--- config.mk ---
export PLATFORM = ihp-sg13g2
export DESIGN_NAME = gpio_bcd_display
export DESIGN_NICKNAME = d
export VERILOG_FILES = /design/src/rtl/gpio_bcd_display.sv
export SDC_FILE = /design/constraint.sdc
export NUM_CORES = 1
export LEC_CHECK = 0
export BUFFER_PORTS_ARGS = -buffer_cell sg13g2_buf_2
export CORE_MARGIN = 35
export CORE_UTILIZATION = 23
export CTS_BUF_LIST = sg13g2_buf_4
export CTS_CLUSTER_DIAMETER = 200
export DETAILED_ROUTE_END_ITERATION = 10
export HOLD_SLACK_MARGIN = 0.05
export SYNTH_ARGS = -nofsm -noshare
export SYNTH_HDL_FRONTEND = slang
export SYNTH_SLANG_ARGS = --single-unit
--- constraint.sdc ---
create_clock -name clk -period 1.4 [get_ports clk]
set_input_delay 0.07 -clock clk [delete_from_list [all_inputs] [get_ports clk]]
set_output_delay 0.07 -clock clk [all_outputs]
set_load 0.05 [all_outputs]
--- src/rtl/gpio_bcd_display.sv ---
// gpio_bcd_display
//   Watches the CPU GPIO output word, converts it to decimal with an iterative
//   shift-add-3 (double-dabble) engine and drives active-low seven-segment
//   digits. A conversion starts automatically whenever the watched word
//   differs from the last captured one, so software needs no handshake.
//
// Ports
//   clk       : single clock, rising edge
//   rst       : asynchronous reset, active-low
//   value_in  : binary value to display (CPU gpio_out)
//   bcd_out   : last completed conversion, digit 0 in [3:0]
//   hex_out   : segments, digit k in [7k+6:7k], bit6 = g .. bit0 = a, active-low
//   busy      : conversion in progress (state not IDLE)
//   valid     : a conversion has completed since reset
//   overflow  : last result has a nonzero digit beyond the physical display
module gpio_bcd_display #(
    parameter int IN_WIDTH   = 32,
    parameter int BCD_DIGITS = 10,
    parameter int HEX_DIGITS = 8
) (
    input  logic                      clk,
    input  logic                      rst,
    input  logic [IN_WIDTH-1:0]       value_in,
    output logic [4*BCD_DIGITS-1:0]   bcd_out,
    output logic [7*HEX_DIGITS-1:0]   hex_out,
    output logic                      busy,
    output logic                      valid,
    output logic                      overflow
);

    localparam int CNT_W = $clog2(IN_WIDTH + 1);
    localparam int ACC_W = 4 * BCD_DIGITS;
    localparam int HEX_W = 7 * HEX_DIGITS;

    localparam logic [6:0] SEG_BLANK = 7'b1111111;
    localparam logic [6:0] SEG_DASH  = 7'b0111111;

    typedef enum logic [1:0] {IDLE, SHIFT, DONE} state_t;

    state_t              state, next_state;
    logic [IN_WIDTH-1:0] last_val;
    logic [IN_WIDTH-1:0] bin_sr;
    logic [ACC_W-1:0]    bcd_acc;
    logic [CNT_W-1:0]    cnt;
    logic                pending;

    logic                start;
    logic                last_step;
    logic [ACC_W-1:0]    adj;
    logic                ovf_next;
    logic [HEX_W-1:0]    hex_next;
    logic                leading;

    function automatic logic [6:0] seg7(input logic [3:0] d);
        case (d)
            4'd0:    seg7 = 7'b1000000;
            4'd1:    seg7 = 7'b1111001;
            4'd2:    seg7 = 7'b0100100;
            4'd3:    seg7 = 7'b0110000;
            4'd4:    seg7 = 7'b0011001;
            4'd5:    seg7 = 7'b0010010;
            4'd6:    seg7 = 7'b0000010;
            4'd7:    seg7 = 7'b1111000;
            4'd8:    seg7 = 7'b0000000;
            4'd9:    seg7 = 7'b0010000;
            default: seg7 = SEG_BLANK;
        endcase
    endfunction

    // A forced (post-reset) conversion or any change of the watched word.
    assign start     = pending || (value_in != last_val);
    assign last_step = (cnt == CNT_W'(IN_WIDTH - 1));
    assign busy      = (state != IDLE);

    // NOTE: state registers use non-blocking assignments so every flop samples
    // pre-edge values regardless of block ordering.
    always_ff @(posedge clk or negedge rst) begin
        if (!rst) state <= IDLE;
        else      state <= next_state;
    end

    // NOTE: every variable gets a default before any branch, so no path leaves
    // it unassigned and no latch is inferred.
    always_comb begin
        next_state = state;
        case (state)
            IDLE:    if (start) next_state = SHIFT;
            SHIFT:   if (last_step) next_state = DONE;
            DONE:    next_state = IDLE;
            default: next_state = IDLE;
        endcase
    end

    // Add-3 correction, result decode and overflow detection.
    always_comb begin
        adj      = bcd_acc;
        ovf_next = 1'b0;
        hex_next = '1;
        leading  = 1'b1;
        for (int i = 0; i < BCD_DIGITS; i++) begin
            // Nibbles never exceed 9 here, so +3 stays within the nibble.
            if (bcd_acc[4*i +: 4] >= 4'd5) adj[4*i +: 4] = bcd_acc[4*i +: 4] + 4'd3;
        end
        for (int i = HEX_DIGITS; i < BCD_DIGITS; i++) begin
            if (bcd_acc[4*i +: 4] != 4'd0) ovf_next = 1'b1;
        end
        // Walk from the top digit down; digits stay blank until the first
        // nonzero one, and digit 0 is always shown.
        for (int k = HEX_DIGITS - 1; k >= 0; k--) begin
            if (bcd_acc[4*k +: 4] != 4'd0) leading = 1'b0;
            if (ovf_next)
                hex_next[7*k +: 7] = SEG_DASH;
            else if (!leading || k == 0)
                hex_next[7*k +: 7] = seg7(bcd_acc[4*k +: 4]);
        end
    end

    always_ff @(posedge clk or negedge rst) begin
        if (!rst) begin
            last_val <= '0;
            bin_sr   <= '0;
            bcd_acc  <= '0;
            cnt      <= '0;
            pending  <= 1'b1;
            bcd_out  <= '0;
            hex_out  <= '1;
            valid    <= 1'b0;
            overflow <= 1'b0;
        end else begin
            case (state)
                IDLE: begin
                    if (start) begin
                        last_val <= value_in;
                        bin_sr   <= value_in;
                        bcd_acc  <= '0;
                        cnt      <= '0;
                        pending  <= 1'b0;
                    end
                end
                SHIFT: begin
                    bcd_acc <= (adj << 1) | ACC_W'(bin_sr[IN_WIDTH-1]);
                    bin_sr  <= bin_sr << 1;
                    cnt     <= cnt + CNT_W'(1);
                end
                DONE: begin
                    bcd_out  <= bcd_acc;
                    overflow <= ovf_next;
                    valid    <= 1'b1;
                    hex_out  <= hex_next;
                end
                default: ;
            endcase
        end
    end

endmodule

==> metrics.md, run 1 <==
| Metric | Value |
|---|---|
| Status | complete, but fails checks |
| Failing checks | negative setup slack |
| Metal3 Usage GRT | 7.93% |
| Syn nets | 1296 |
| DRT Pass-1 Iters | 5 |
| Final critical-path required period | 1520 ps |
| Worst endpoint data arrival time | 1790 ps |
| DRC Markers | 0 |
| Worst clock skew | 27.4 ps |
| CP Launch Type | flip-flop |
| TritonCTS Buffers | 32 |
| Largest net degree at the start of global routing | 9 |
| Metal3 Wirelength | 23.6 mm |
| First-pass GRT wire length | 72.9 mm |
| Synth-to-Final Area Change | 19.2% |
| F_max | 659 MHz |
| Metal4 WL | 615 um |
| H-Tree Depth | 2 |
| Final WS setup | -119 ps |
| # IOs | 133 |
| Initial Util | 23.4% |
| Clk slew on worst S/H paths | 60 ps |
| Clock latency on the worst-skew pair | 410 ps |
| Routability Congestion | 0.525 |
| Antenna violations before repair | 0 |
| Multiplexer area fraction after synthesis | 7.54% |
| Vias in the first global route | 10200 |
| Static leakage | 4110 nW |
| Total number of yosys warnings | 1 |
| Critical Path Sink Type | flip-flop |
| Compound-gate portion of the synthesized area | 13.5% |
| Avg Cell Area, Syn | 16.4 sq um |
| Worst reg2reg path depth | 10 |
| Tapcells | 0 |
| CTS sink cnt | 211 |
| Die X | 370 um |
| Sequential fraction of the synthesis area | 50.0% |
| Final nets | 1658 |
| Tcrit/Tclk final | 108% |
| Chip height | 370 um |
| Simple-gate portion of the synthesized area | 17.7% |
| Commonest cells after routing, fill and taps aside | buf_1, dfrbpq_1, buf_2 |
| Synth Register Bits | 211 |
| Maximum vdd drop | 0.00894 V |
| Slowest-stage cell, CP | or4_1 |
| Max-fanout violation count | 0 |
| CP dominant cell by count | buf_4 |
| Core area | 88300 sq um |
| Place WS | -172 ps |
| Die area | 137000 sq um |
| Routed length per instance | 29.9 um |
| Metal2 WL | 24.3 mm |
| Buffers added on ports | 132 |
| Total track usage | 4.45% |
| Synth Flop Type | dfrbpq_1 |
| Final WL | 48.5 mm |
| Worst-margin pin slew | 244 ps |
| DRT iter0 DRCs | 400 |
| Critical Path Max Stage Delay | 210 ps |
| Grt total ovfl | 0 |
| DP Wirelength | 38.1 mm |
| Fin util | 27.9% |
| Endpoints failing setup | 102 |
| Main combinational cell family by area after synthesis | simple AND/OR/NAND/NOR gates |
| Detail Route Antenna Nets | 0 |
| Metal4 GRT Util | 0% |
| Hold Crit Class | in -> reg |
| DR vias | 9749 |
| Worst Path Class, Setup | reg -> reg |
| FF+latch area | 10300 sq um |
| Most common cell after layout, fill and taps aside | buf_1 |
| Root Driver | buf_4 |
| Final hold violation count | 0 |
| CTS tree | done |
| Most Used Layer, Global Route | Metal2 |
| CP required | 1670 ps |
| Filler Cells Inserted | 5958 |
| Final hold slack | 86.0 ps |
| Post-synthesis xor/xnor area fraction | 3.30% |
| Max-cap viol count | 0 |
| # rows | 78 |
| Synth unique cells | 34 |
| Syn Inst Count | 1262 |
| RSZ-0062 raised after global routing | yes |
| Netlist Area Pre-Place | 20700 sq um |
| Max-slew violations | 0 |
| Avg Vias per Cell | 6.00 |
| Slew headroom | 90.2% |
| Ratio of cells with drive above 1 in the final layout | 15.7% |
| Power per cell area | 710 nW/um^2 |
| Critical path, cell by cell | xor2_1 -> nor4_2 -> buf_2 -> nand2_2 -> or4_1 -> buf_4 -> o21ai_1 -> buf_4 -> buf_8 -> a21o_1 |
| Area of the multi-input gates | 8790 sq um |
| GR Util Metal2 | 10.1% |
| ANT cells | 0 |
| Min-Delay Path Depth | 6 |
| Clk buf depth | 3 |
| CP max FO | 8 |
[worst paths after layout]
path,from,endpoint,slack (ps)
worst max-delay path,last_val[27]$_DFFE_PN0P_,bcd_acc[30]$_DFFE_PN0P_,-120
worst min-delay path,value_in[14],bin_sr[14]$_DFFE_PN0P_,90
worst max register to register,last_val[27]$_DFFE_PN0P_,bcd_acc[30]$_DFFE_PN0P_,-120
worst min register to register,valid$_DFFE_PN0P_,valid$_DFFE_PN0P_,290
max in group asynchronous,rst,cnt[3]$_DFFE_PN0P_,890
min in group asynchronous,rst,last_val[12]$_DFFE_PN0P_,110
[registers in the layout, summed over array words and instances, names as in the netlist]
name      flops
bcd_acc      40
cnt           6
hex_out      56
valid         1
state         2
pending       1
bcd_out      40
last_val     32
bin_sr       32
overflow      1
[stage by stage]
stage / setup TNS (ps) / std cells / cell area (sq um) / power [mW]
after floorplan: 0 / 1262 / 20700 / 13.6
after global routing: -18600 / 1624 / 24700 / 18.3
after CTS: -6270 / 1619 / 24500 / 17.6
after global placement: -7050 / 1545 / 23000 / 15.2
final: -6580 / 1624 / 24700 / 17.5
after detailed placement: -9720 / 1545 / 23000 / 15.3
[cell usage after synthesis (6+ instances only)]
master    number  area (sq um)
dfrbpq_1     211         10300
nand2_1      154          1120
o21ai_1      139          1260
inv_1         93           506
mux2_1        86          1560
buf_1         80           581
nor2_1        67           486
a22oi_1       65           705
nand2b_1      59           535
a21oi_1       37           336
a21o_1        34           432
nor3_1        33           299
xor2_1        29           421
nand3_1       26           236
and2_1        21           191
nor2b_1       21           191
buf_2         20           181
xnor2_1       18           261
nand3b_1      13           165
buf_8          9           212
or2_1          6          54.4
[timing repair]
action	4_1_cts	5_1_grt
pin swaps	12	10
setup buffers	9	6
endpoints found under the setup margin	126	135
hold buffers	32	0
endpoints found under the hold margin	60	0
resized for setup	35	21
[power by group]
part           switching [mW]  internal [mW]  total (mW)
clock                    1.41          0.878        2.29
combinational            3.45           1.64        5.09
sequential              0.507           9.63        10.1
total                    5.36           12.2        17.5
[area by class of cell]
cell class | count | share of cell area (%)
multi-input combinational | 842 | 35.6
clock inverter | 1 | 0.0441
timing repair buffer | 444 | 18.4
clock buffer | 33 | 1.94
sequential | 211 | 42.0
inverter | 93 | 2.06
[critical path: cells and delay by family, from the launching register on]
family                    cells  cell delay (ps)
DFF                           1              200
buffers and inverters         4              460
and+or+nand+nor               3              420
AOI/OAI and AO/OA             2              220
xor gates and xnor gates      1              100
[kinds of logic after synthesis]
kind of cell,after synthesis
flops,211
mux,86
compound gates,279
simple gates,430
xor+xnor,47
buf+inv,209
[routing by layer]
metal	vias to the layer above	part of all wire (%)
Metal5	-	0
Metal4	0	1.3
Metal3	145	49
Metal2	4505	50
Metal1	5099	-
No activity file was read; power rests on OpenSTA's default activity.
==> inputs of run 2 (changes only) <==
--- a/config.mk
+++ b/config.mk
@@ -5,13 +5,15 @@
 export SDC_FILE = /design/constraint.sdc
 export NUM_CORES = 1
 export LEC_CHECK = 0
-export BUFFER_PORTS_ARGS = -buffer_cell sg13g2_buf_2
+export BUFFER_PORTS_ARGS = -buffer_cell sg13g2_buf_4
 export CORE_MARGIN = 35
 export CORE_UTILIZATION = 23
 export CTS_BUF_LIST = sg13g2_buf_4
 export CTS_CLUSTER_DIAMETER = 200
 export DETAILED_ROUTE_END_ITERATION = 10
 export HOLD_SLACK_MARGIN = 0.05
+export RECOVER_POWER = 100
+export SETUP_SLACK_MARGIN = 0.02
 export SYNTH_ARGS = -nofsm -noshare
 export SYNTH_HDL_FRONTEND = slang
 export SYNTH_SLANG_ARGS = --single-unit
==> run 2 against run 1 <==
Clock power hardly changed. Clock-buffer cell count unchanged. The run still ends with negative setup slack unresolved. Wire length rose by 1.7%. Worst hold slack improved by 190 ps. Sequential power barely moved. Combinational power shrank 4%. Critical endpoint is now last_val[2]$_DFFE_PN0P_. Highest routed layer is now Metal5. Sequential share of layout area grew 0.091 points.
==> metrics.md, run 2 (synthesis gave the netlist of run 1 again) <==
| Metric | Value |
|---|---|
| DRT iter0 DRCs | 406 (+1.5%) |
| Final WS setup | -161 ps (-42.5 ps) |
| Ratio of cells with drive above 1 in the final layout | 8.69% (-7.0 points) |
| Final hold slack | 280 ps (+194 ps) |
| Min-Delay Path Depth | 3 (-3) |
| Status | complete, but fails checks |
| Root Driver | buf_4 |
| Slowest-stage cell, CP | or4_1 |
| Clk pwr share | 13.2% (about the same) |
| P_int | 12.0 mW (-1.6%) |
| Worst endpoint data arrival time | 1840 ps (+50 ps) |
| First-pass GRT wire length | 74.8 mm (+2.6%) |
| FF+latch area | 10300 sq um (about the same) |
| Hold_sp | value_in[22] |
| Sw power | 5.34 mW (-0.46%) |
| Area of the multi-input gates | 8820 sq um (+0.37%) |
| Die area | 137000 sq um (unchanged) |
| Filler Cells Inserted | 5966 (+0.13%) |
| Tcrit/Tclk final | 112% (+3.0 points) |
| # IOs | 133 (unchanged) |
| Commonest cells after routing, fill and taps aside | buf_1, dfrbpq_1, nand2_1 |
| Synth-to-Final Area Change | 18.9% |
| CP Launch Type | flip-flop |
| R2r setup slk | -160 ps (-40 ps) |
| Worst Path Class, Setup | reg -> reg |
| Final hold violation count | 0 (unchanged) |
| Reg2reg end | last_val[2]$_DFFE_PN0P_ |
| Worst reg2reg path depth | 9 (-1) |
| Hold Crit Class | in -> reg |
| DR vias | 9828 (+0.81%) |
| TritonCTS Buffers | 32 (unchanged) |
| Max-slew violations | 0 (unchanged) |
| Worst clock skew | 19.5 ps (-7.90 ps) |
| # rows | 78 (unchanged) |
| Hold Path Sink | last_val[22]$_DFFE_PN0P_ |
| Tapcells | 0 (unchanged) |
| Max reg flops | 56 (unchanged) |
| Grt total ovfl | 0 (unchanged) |
| DRC Markers | 0 (unchanged) |
| Largest registers | hex_out (56), bcd_acc (40), bcd_out (40) |
| Antenna violations before repair | 0 (unchanged) |
| Routability Congestion | 0.517 (-1.5%) |
| Final nets | 1657 (-0.060%) |
| RSZ-0062 raised after global routing | yes |
| CP required | 1680 ps (about the same) |
| Endpoints failing setup | 130 (+27%) |
| Total track usage | 4.57% (+0.12 points) |
| Max-fanout violation count | 0 (unchanged) |
| Fin cells | 1623 (-0.062%) |
| Clk slew on worst S/H paths | 60 ps (about the same) |
| Power per cell area | 703 nW/um^2 (-1.0%) |
| Detail Route Antenna Nets | 0 (unchanged) |
| Post-DP Area | 23800 sq um (+3.4%) |
| Initial Util | 23.4% (unchanged) |
| ANT cells | 0 (unchanged) |
| DRT Pass-1 Iters | 4 (-1) |
| Final WL | 49.4 mm (+1.7%) |
| Clk buf depth | 3 (unchanged) |
| Core area | 88300 sq um (unchanged) |
| Reg power frac | 58.5% (+0.6 points) |
| CTS sink cnt | 211 (unchanged) |
| F_max | 641 MHz (-2.7%) |
| H-Tree Depth | 2 (unchanged) |
| CP max FO | 6 (-2) |
| Max-cap viol count | 0 (unchanged) |
| Design Area, Final | 24600 sq um (-0.25%) |
| Critical Path Sink Type | flip-flop |
| Avg Vias per Cell | 6.06 (+0.87%) |
| Critical path, cell by cell | xor2_1 -> a221oi_1 -> nand4_1 -> or4_1 -> buf_1 -> nand2_2 -> buf_8 -> buf_16 -> mux2_1 |
| Die X | 370 um (unchanged) |
| Maximum vdd drop | 0.00955 V (+6.8%) |
| Dpl cells | 1542 (-0.19%) |
| Top reg by flops | hex_out |
| Buffers added on ports | 132 (unchanged) |
| Failing checks | negative setup slack |
| CTS tree | done |
| Worst reg2reg startpoint | last_val[1]$_DFFE_PN0P_ |
| Worst-margin pin slew | 331 ps (+86.4 ps) |
| Cell family with most CP delay | simple AND/OR/NAND/NOR gates |
| Slew headroom | 86.8% (-3.4 points) |
| Routed length per instance | 30.4 um (+1.8%) |
| Critical Path Max Stage Delay | 330 ps (+120 ps) |
| Clock latency on the worst-skew pair | 400 ps (about the same) |
| Static leakage | 4110 nW (about the same) |
| Largest net degree at the start of global routing | 9 (unchanged) |
| Final critical-path required period | 1560 ps (+42.5 ps) |
| DP Wirelength | 39.1 mm (+2.4%) |
| Chip height | 370 um (unchanged) |
| Most common cell after layout, fill and taps aside | buf_1 |
| Combinational power share | 28.3% (-0.7 points) |
| Vias in the first global route | 10500 (+2.6%) |
| Net Sw Frac | 30.9% (+0.25 points) |
| CP Buf/Inv Count | 3 (-1) |
-- run 2: changes by cell type in the layout (fill, tap and decap cells not counted), moves of 3 or more --
cell	change
nand2_2	+6
buf_8	-5
buf_4	+29
buf_1	+115
nand2_1	-6
nor3_1	-4
nor2_2	-3
buf_2	-142
nor2_1	+3
nor3_2	+4
-- run 2: worst max path at each step --
stage | startpoint | endpoint | depth (start not counted)
6_report | last_val[1]$_DFFE_PN0P_ | last_val[2]$_DFFE_PN0P_ | 9
5_1_grt | last_val[17]$_DFFE_PN0P_ | bcd_acc[32]$_DFFE_PN0P_ | 9
4_1_cts | last_val[18]$_DFFE_PN0P_ | bcd_acc[32]$_DFFE_PN0P_ | 8
3_5_place_dp | last_val[27]$_DFFE_PN0P_ | bin_sr[3]$_DFFE_PN0P_ | 10
3_3_place_gp | last_val[27]$_DFFE_PN0P_ | bin_sr[2]$_DFFE_PN0P_ | 10
2_1_floorplan | last_val[1]$_DFFE_PN0P_ | bcd_acc[15]$_DFFE_PN0P_ | 9
-- run 2: per-layer routing --
metal	vias up	wire [um]	share of wire (%)	GRT usage (%)
Metal5	-	6	0.012	0
Metal4	4	646	1.3	0.0667
Metal3	140	23700	48	8.15
Metal2	4575	25100	51	10.3
Metal1	5109	-	-	-
-- run 2: timing repair --
| action | in CTS | in global routing |
|---|---|---|
| setup buffers | 1 | 14 |
| gates resized for setup | 25 | 29 |
| hold buffers | 33 | 0 |
| pin swaps | 10 | 7 |
| endpoints found under the setup margin | 112 | 137 |
| hold endpoints to repair | 63 | 0 |
-- run 2: metrics by stage --
stage	worst slack (ps)	power, mW	setup TNS [ps]	util [%]
2_1_floorplan	83.5	13.6	0	-
3_3_place_gp	-147	15.7	-8300	27.0
3_5_place_dp	-170	15.8	-12420	27.0
4_1_cts	-146	18.1	-9400	28.4
5_1_grt	-247	18.2	-27010	27.9
6_report	-161	17.3	-12100	27.9
-- run 2: cell type report --
class	instances	area share [%]
multi-input combinational	842	35.9
clock inverter	1	0.0443
timing repair buffer	443	18.0
inverter	93	2.06
clock buffer	33	1.95
sequential	211	42.0
-- run 2: power groups by stage --
stage / registers [mW] / clock network [mW] / logic, mW
after floorplan: 10.8 / 0 / 2.80
after global placement: 10.3 / 0 / 5.44
after detailed placement: 10.3 / 0 / 5.51
after CTS: 10.2 / 2.33 / 5.59
after global routing: 10.2 / 2.54 / 5.41
final: 10.1 / 2.28 / 4.90
-- run 2: tightest hold or removal path, delay by kind of cell --
family / cells / cell delay [ps]
muxes: 1 / 120
buffers and inverters: 2 / 450
==> inputs of run 3 (changes only) <==
--- a/config.mk
+++ b/config.mk
@@ -12,7 +12,7 @@
 export CTS_CLUSTER_DIAMETER = 200
 export DETAILED_ROUTE_END_ITERATION = 10
 export HOLD_SLACK_MARGIN = 0.05
-export RECOVER_POWER = 100
+export RECOVER_POWER = 25
 export SETUP_SLACK_MARGIN = 0.02
 export SYNTH_ARGS = -nofsm -noshare
 export SYNTH_HDL_FRONTEND = slang
==> run 3 against run 2 <==
The run still ends with negative setup slack unresolved. Power rose by 3.6%. Wire length is essentially flat. Via count decreased by 0.10%. Flip-flop and latch count stayed put. First-iteration DRC count shrank 0.74%. Critical endpoint unchanged. Largest cell class unchanged. Highest routed layer unchanged.
==> metrics.md, run 3 (synthesis gave the netlist of run 1 again) <==
| Metric | Value |
|---|---|
| CTS tree | done |
| Final hold slack | 279 ps (-1.23 ps) |
| Worst reg2reg startpoint | last_val[1]$_DFFE_PN0P_ |
| Cell family with most CP delay | simple AND/OR/NAND/NOR gates |
| Avg Vias per Cell | 6.05 (-0.10%) |
| Final critical-path required period | 1560 ps (+1.73 ps) |
| Final WS setup | -163 ps (-1.73 ps) |
| # rows | 78 (unchanged) |
| First-pass GRT wire length | 74.8 mm (unchanged) |
| Worst endpoint data arrival time | 1840 ps (about the same) |
| Worst Path Class, Setup | reg -> reg |
| Hold Crit Class | in -> reg |
| Endpoints failing setup | 110 (-15%) |
| Metal3 Wirelength | 23.7 mm (about the same) |
| Detail Route Antenna Nets | 0 (unchanged) |
| DRC Markers | 0 (unchanged) |
| Slew headroom | 89.6% (+2.8 points) |
| Final nets | 1657 (unchanged) |
| DR vias | 9818 (-0.10%) |
| Max-slew violations | 0 (unchanged) |
| Root Driver | buf_4 |
| CP max FO | 6 (unchanged) |
| Commonest cells after routing, fill and taps aside | buf_1, dfrbpq_1, buf_4 |
| Total track usage | 4.57% (unchanged) |
| Clk pwr share | 12.7% (-0.5 points) |
| Largest registers | hex_out (56), bcd_acc (40), bcd_out (40) |
| Metal4 WL | 792 um (+23%) |
| Max reg flops | 56 (unchanged) |
| Routability Congestion | 0.517 (unchanged) |
| DRT iter0 DRCs | 403 (-0.74%) |
| Ratio of cells with drive above 1 in the final layout | 15.3% (+6.7 points) |
| Worst-margin pin slew | 262 ps (-69.3 ps) |
| Most common cell after layout, fill and taps aside | buf_1 |
| Vias in the first global route | 10500 (unchanged) |
| H-Tree Depth | 2 (unchanged) |
| Maximum vdd drop | 0.0109 V (+14%) |
| Net Sw Frac | 30.1% (-0.80 points) |
| Worst clock skew | 20.7 ps (+1.17 ps) |
| Static leakage | 4080 nW (-0.57%) |
| Die X | 370 um (unchanged) |
| # IOs | 133 (unchanged) |
| Max-fanout violation count | 0 (unchanged) |
| Fin cells | 1623 (unchanged) |
| R2r setup slk | -160 ps (about the same) |
| Initial Util | 23.4% (unchanged) |
| Status | complete, but fails checks |
| CP startpoint | last_val[1]$_DFFE_PN0P_ |
| Tapcells | 0 (unchanged) |
| Max-cap viol count | 0 (unchanged) |
| Synth-to-Final Area Change | 22.6% |
| Reg power frac | 56.6% (-1.9 points) |
| Worst reg2reg path depth | 9 (unchanged) |
| Final WL | 49.4 mm (about the same) |
| Antenna violations before repair | 0 (unchanged) |
| Die area | 137000 sq um (unchanged) |
| Slowest-stage cell, CP | or4_1 |
| Dpl cells | 1542 (unchanged) |
| Clock latency on the worst-skew pair | 400 ps (about the same) |
| Clk slew on worst S/H paths | 60 ps (about the same) |
| Total power | 17.9 mW (+3.6%) |
| Chip height | 370 um (unchanged) |
| TritonCTS Buffers | 32 (unchanged) |
| Grt total ovfl | 0 (unchanged) |
| Metal2 WL | 24.9 mm (-0.63%) |
| Largest net degree at the start of global routing | 9 (unchanged) |
| P_int | 12.5 mW (+4.8%) |
| CP Depth | 9 (unchanged) |
| Routed length per instance | 30.4 um (about the same) |
| Reg2reg end | last_val[2]$_DFFE_PN0P_ |
| CP Buf/Inv Count | 3 (unchanged) |
| Sw power | 5.39 mW (+0.90%) |
| Core area | 88300 sq um (unchanged) |
| Critical Path Sink Type | flip-flop |
| CP Launch Type | flip-flop |
| Final hold violation count | 0 (unchanged) |
| Power per cell area | 707 nW/um^2 (+0.48%) |
| Failing checks | negative setup slack |
| Clk buf depth | 3 (unchanged) |
| Critical Path Max Stage Delay | 330 ps (about the same) |
| DP Wirelength | 39.1 mm (unchanged) |
| Filler Cells Inserted | 5891 (-1.3%) |
| Buffers added on ports | 132 (unchanged) |
| CTS sink cnt | 211 (unchanged) |
| CP required | 1680 ps (about the same) |
| ANT cells | 0 (unchanged) |
| F_max | 640 MHz (-0.11%) |
| Worst setup endpoint | last_val[2]$_DFFE_PN0P_ |
| Combinational power share | 30.7% (+2.4 points) |
| Tcrit/Tclk final | 112% (+0.12 points) |
| Critical path, cell by cell | xor2_1 -> a221oi_1 -> nand4_1 -> or4_1 -> buf_1 -> nand2_2 -> buf_8 -> buf_16 -> mux2_1 |
| DRT Pass-1 Iters | 5 (+1) |
| RSZ-0062 raised after global routing | yes |
| Top reg by flops | hex_out |
run 3: cell count changes in the layout (fill, tap and decap cells not counted):
cell,previous run,this run
and4_1,3,2
and4_2,0,1
buf_1,336,231
buf_2,11,16
buf_4,71,169
buf_8,15,17
dfrbpq_1,208,207
dfrbpq_2,3,4
nor2_1,67,66
nor2_2,5,6
run 3: per-layer routing:
metal / vias up / share of wire (%) / GRT usage (%)
Metal1: 5110 / - / -
Metal2: 4559 / 50 / 10.3
Metal5: - / 0.014 / 0
Metal3: 147 / 48 / 8.15
Metal4: 2 / 1.6 / 0.0667
run 3: power groups by stage:
stage	sequential (mW)	combinational, mW	clock, mW
CTS	10.2	5.59	2.33
floorplan	10.8	2.80	0
finish	10.1	5.50	2.27
detailed placement	10.3	5.51	0
global placement	10.3	5.44	0
global route	10.2	6.00	2.54
run 3: cell type report:
| class | count | area, sq um | share of cell area, % |
|---|---|---|---|
| Sequential cell | 211 | 10300 | 40.8 |
| Multi-Input combinational cell | 842 | 8830 | 34.8 |
| Timing Repair Buffer | 443 | 5190 | 20.5 |
| Inverter | 93 | 506 | 2.00 |
| Clock buffer | 33 | 479 | 1.89 |
| Clock inverter | 1 | 10.9 | 0.0429 |
run 3: per-stage QoR:
step / setup WS, ps / cell area, sq um / setup TNS (ps) / utilization [%]
floorplan: 83.5 / 20700 / 0 / -
global placement: -147 / 23800 / -8300 / 27.0
CTS: -146 / 25100 / -9400 / 28.4
detailed placement: -170 / 23800 / -12420 / 27.0
global route: -247 / 25400 / -22100 / 28.7
finish: -163 / 25400 / -12230 / 28.7
run 3: worst min-delay path by stage:
stage / from / to / slack, ps / cells after the start
global route: value_in[22] / last_val[22]$_DFFE_PN0P_ / 250 / 3
detailed placement: hex_out[5]$_DFFE_PN1P_ / hex_out[5]$_DFFE_PN1P_ / 280 / 2
global placement: hex_out[5]$_DFFE_PN1P_ / hex_out[5]$_DFFE_PN1P_ / 270 / 2
CTS: value_in[22] / last_val[22]$_DFFE_PN0P_ / 270 / 3
finish: value_in[22] / last_val[22]$_DFFE_PN0P_ / 280 / 3
floorplan: rst / bcd_acc[0]$_DFFE_PN0P_ / 170 / 0
run 3: tightest hold or removal path, cell delays in order:
cell and delay, ps:
buf_4 60, dlygate4sd3_1 390, mux2_1 120
run 3: timing repair:
item / 4_1_cts / 5_1_grt
setup buffers: 1 / 14
pin swaps: 10 / 7
endpoints found under the setup margin: 112 / 137
gates resized for setup: 25 / 29
hold buffers: 33 / 0
endpoints found under the hold margin: 63 / 0
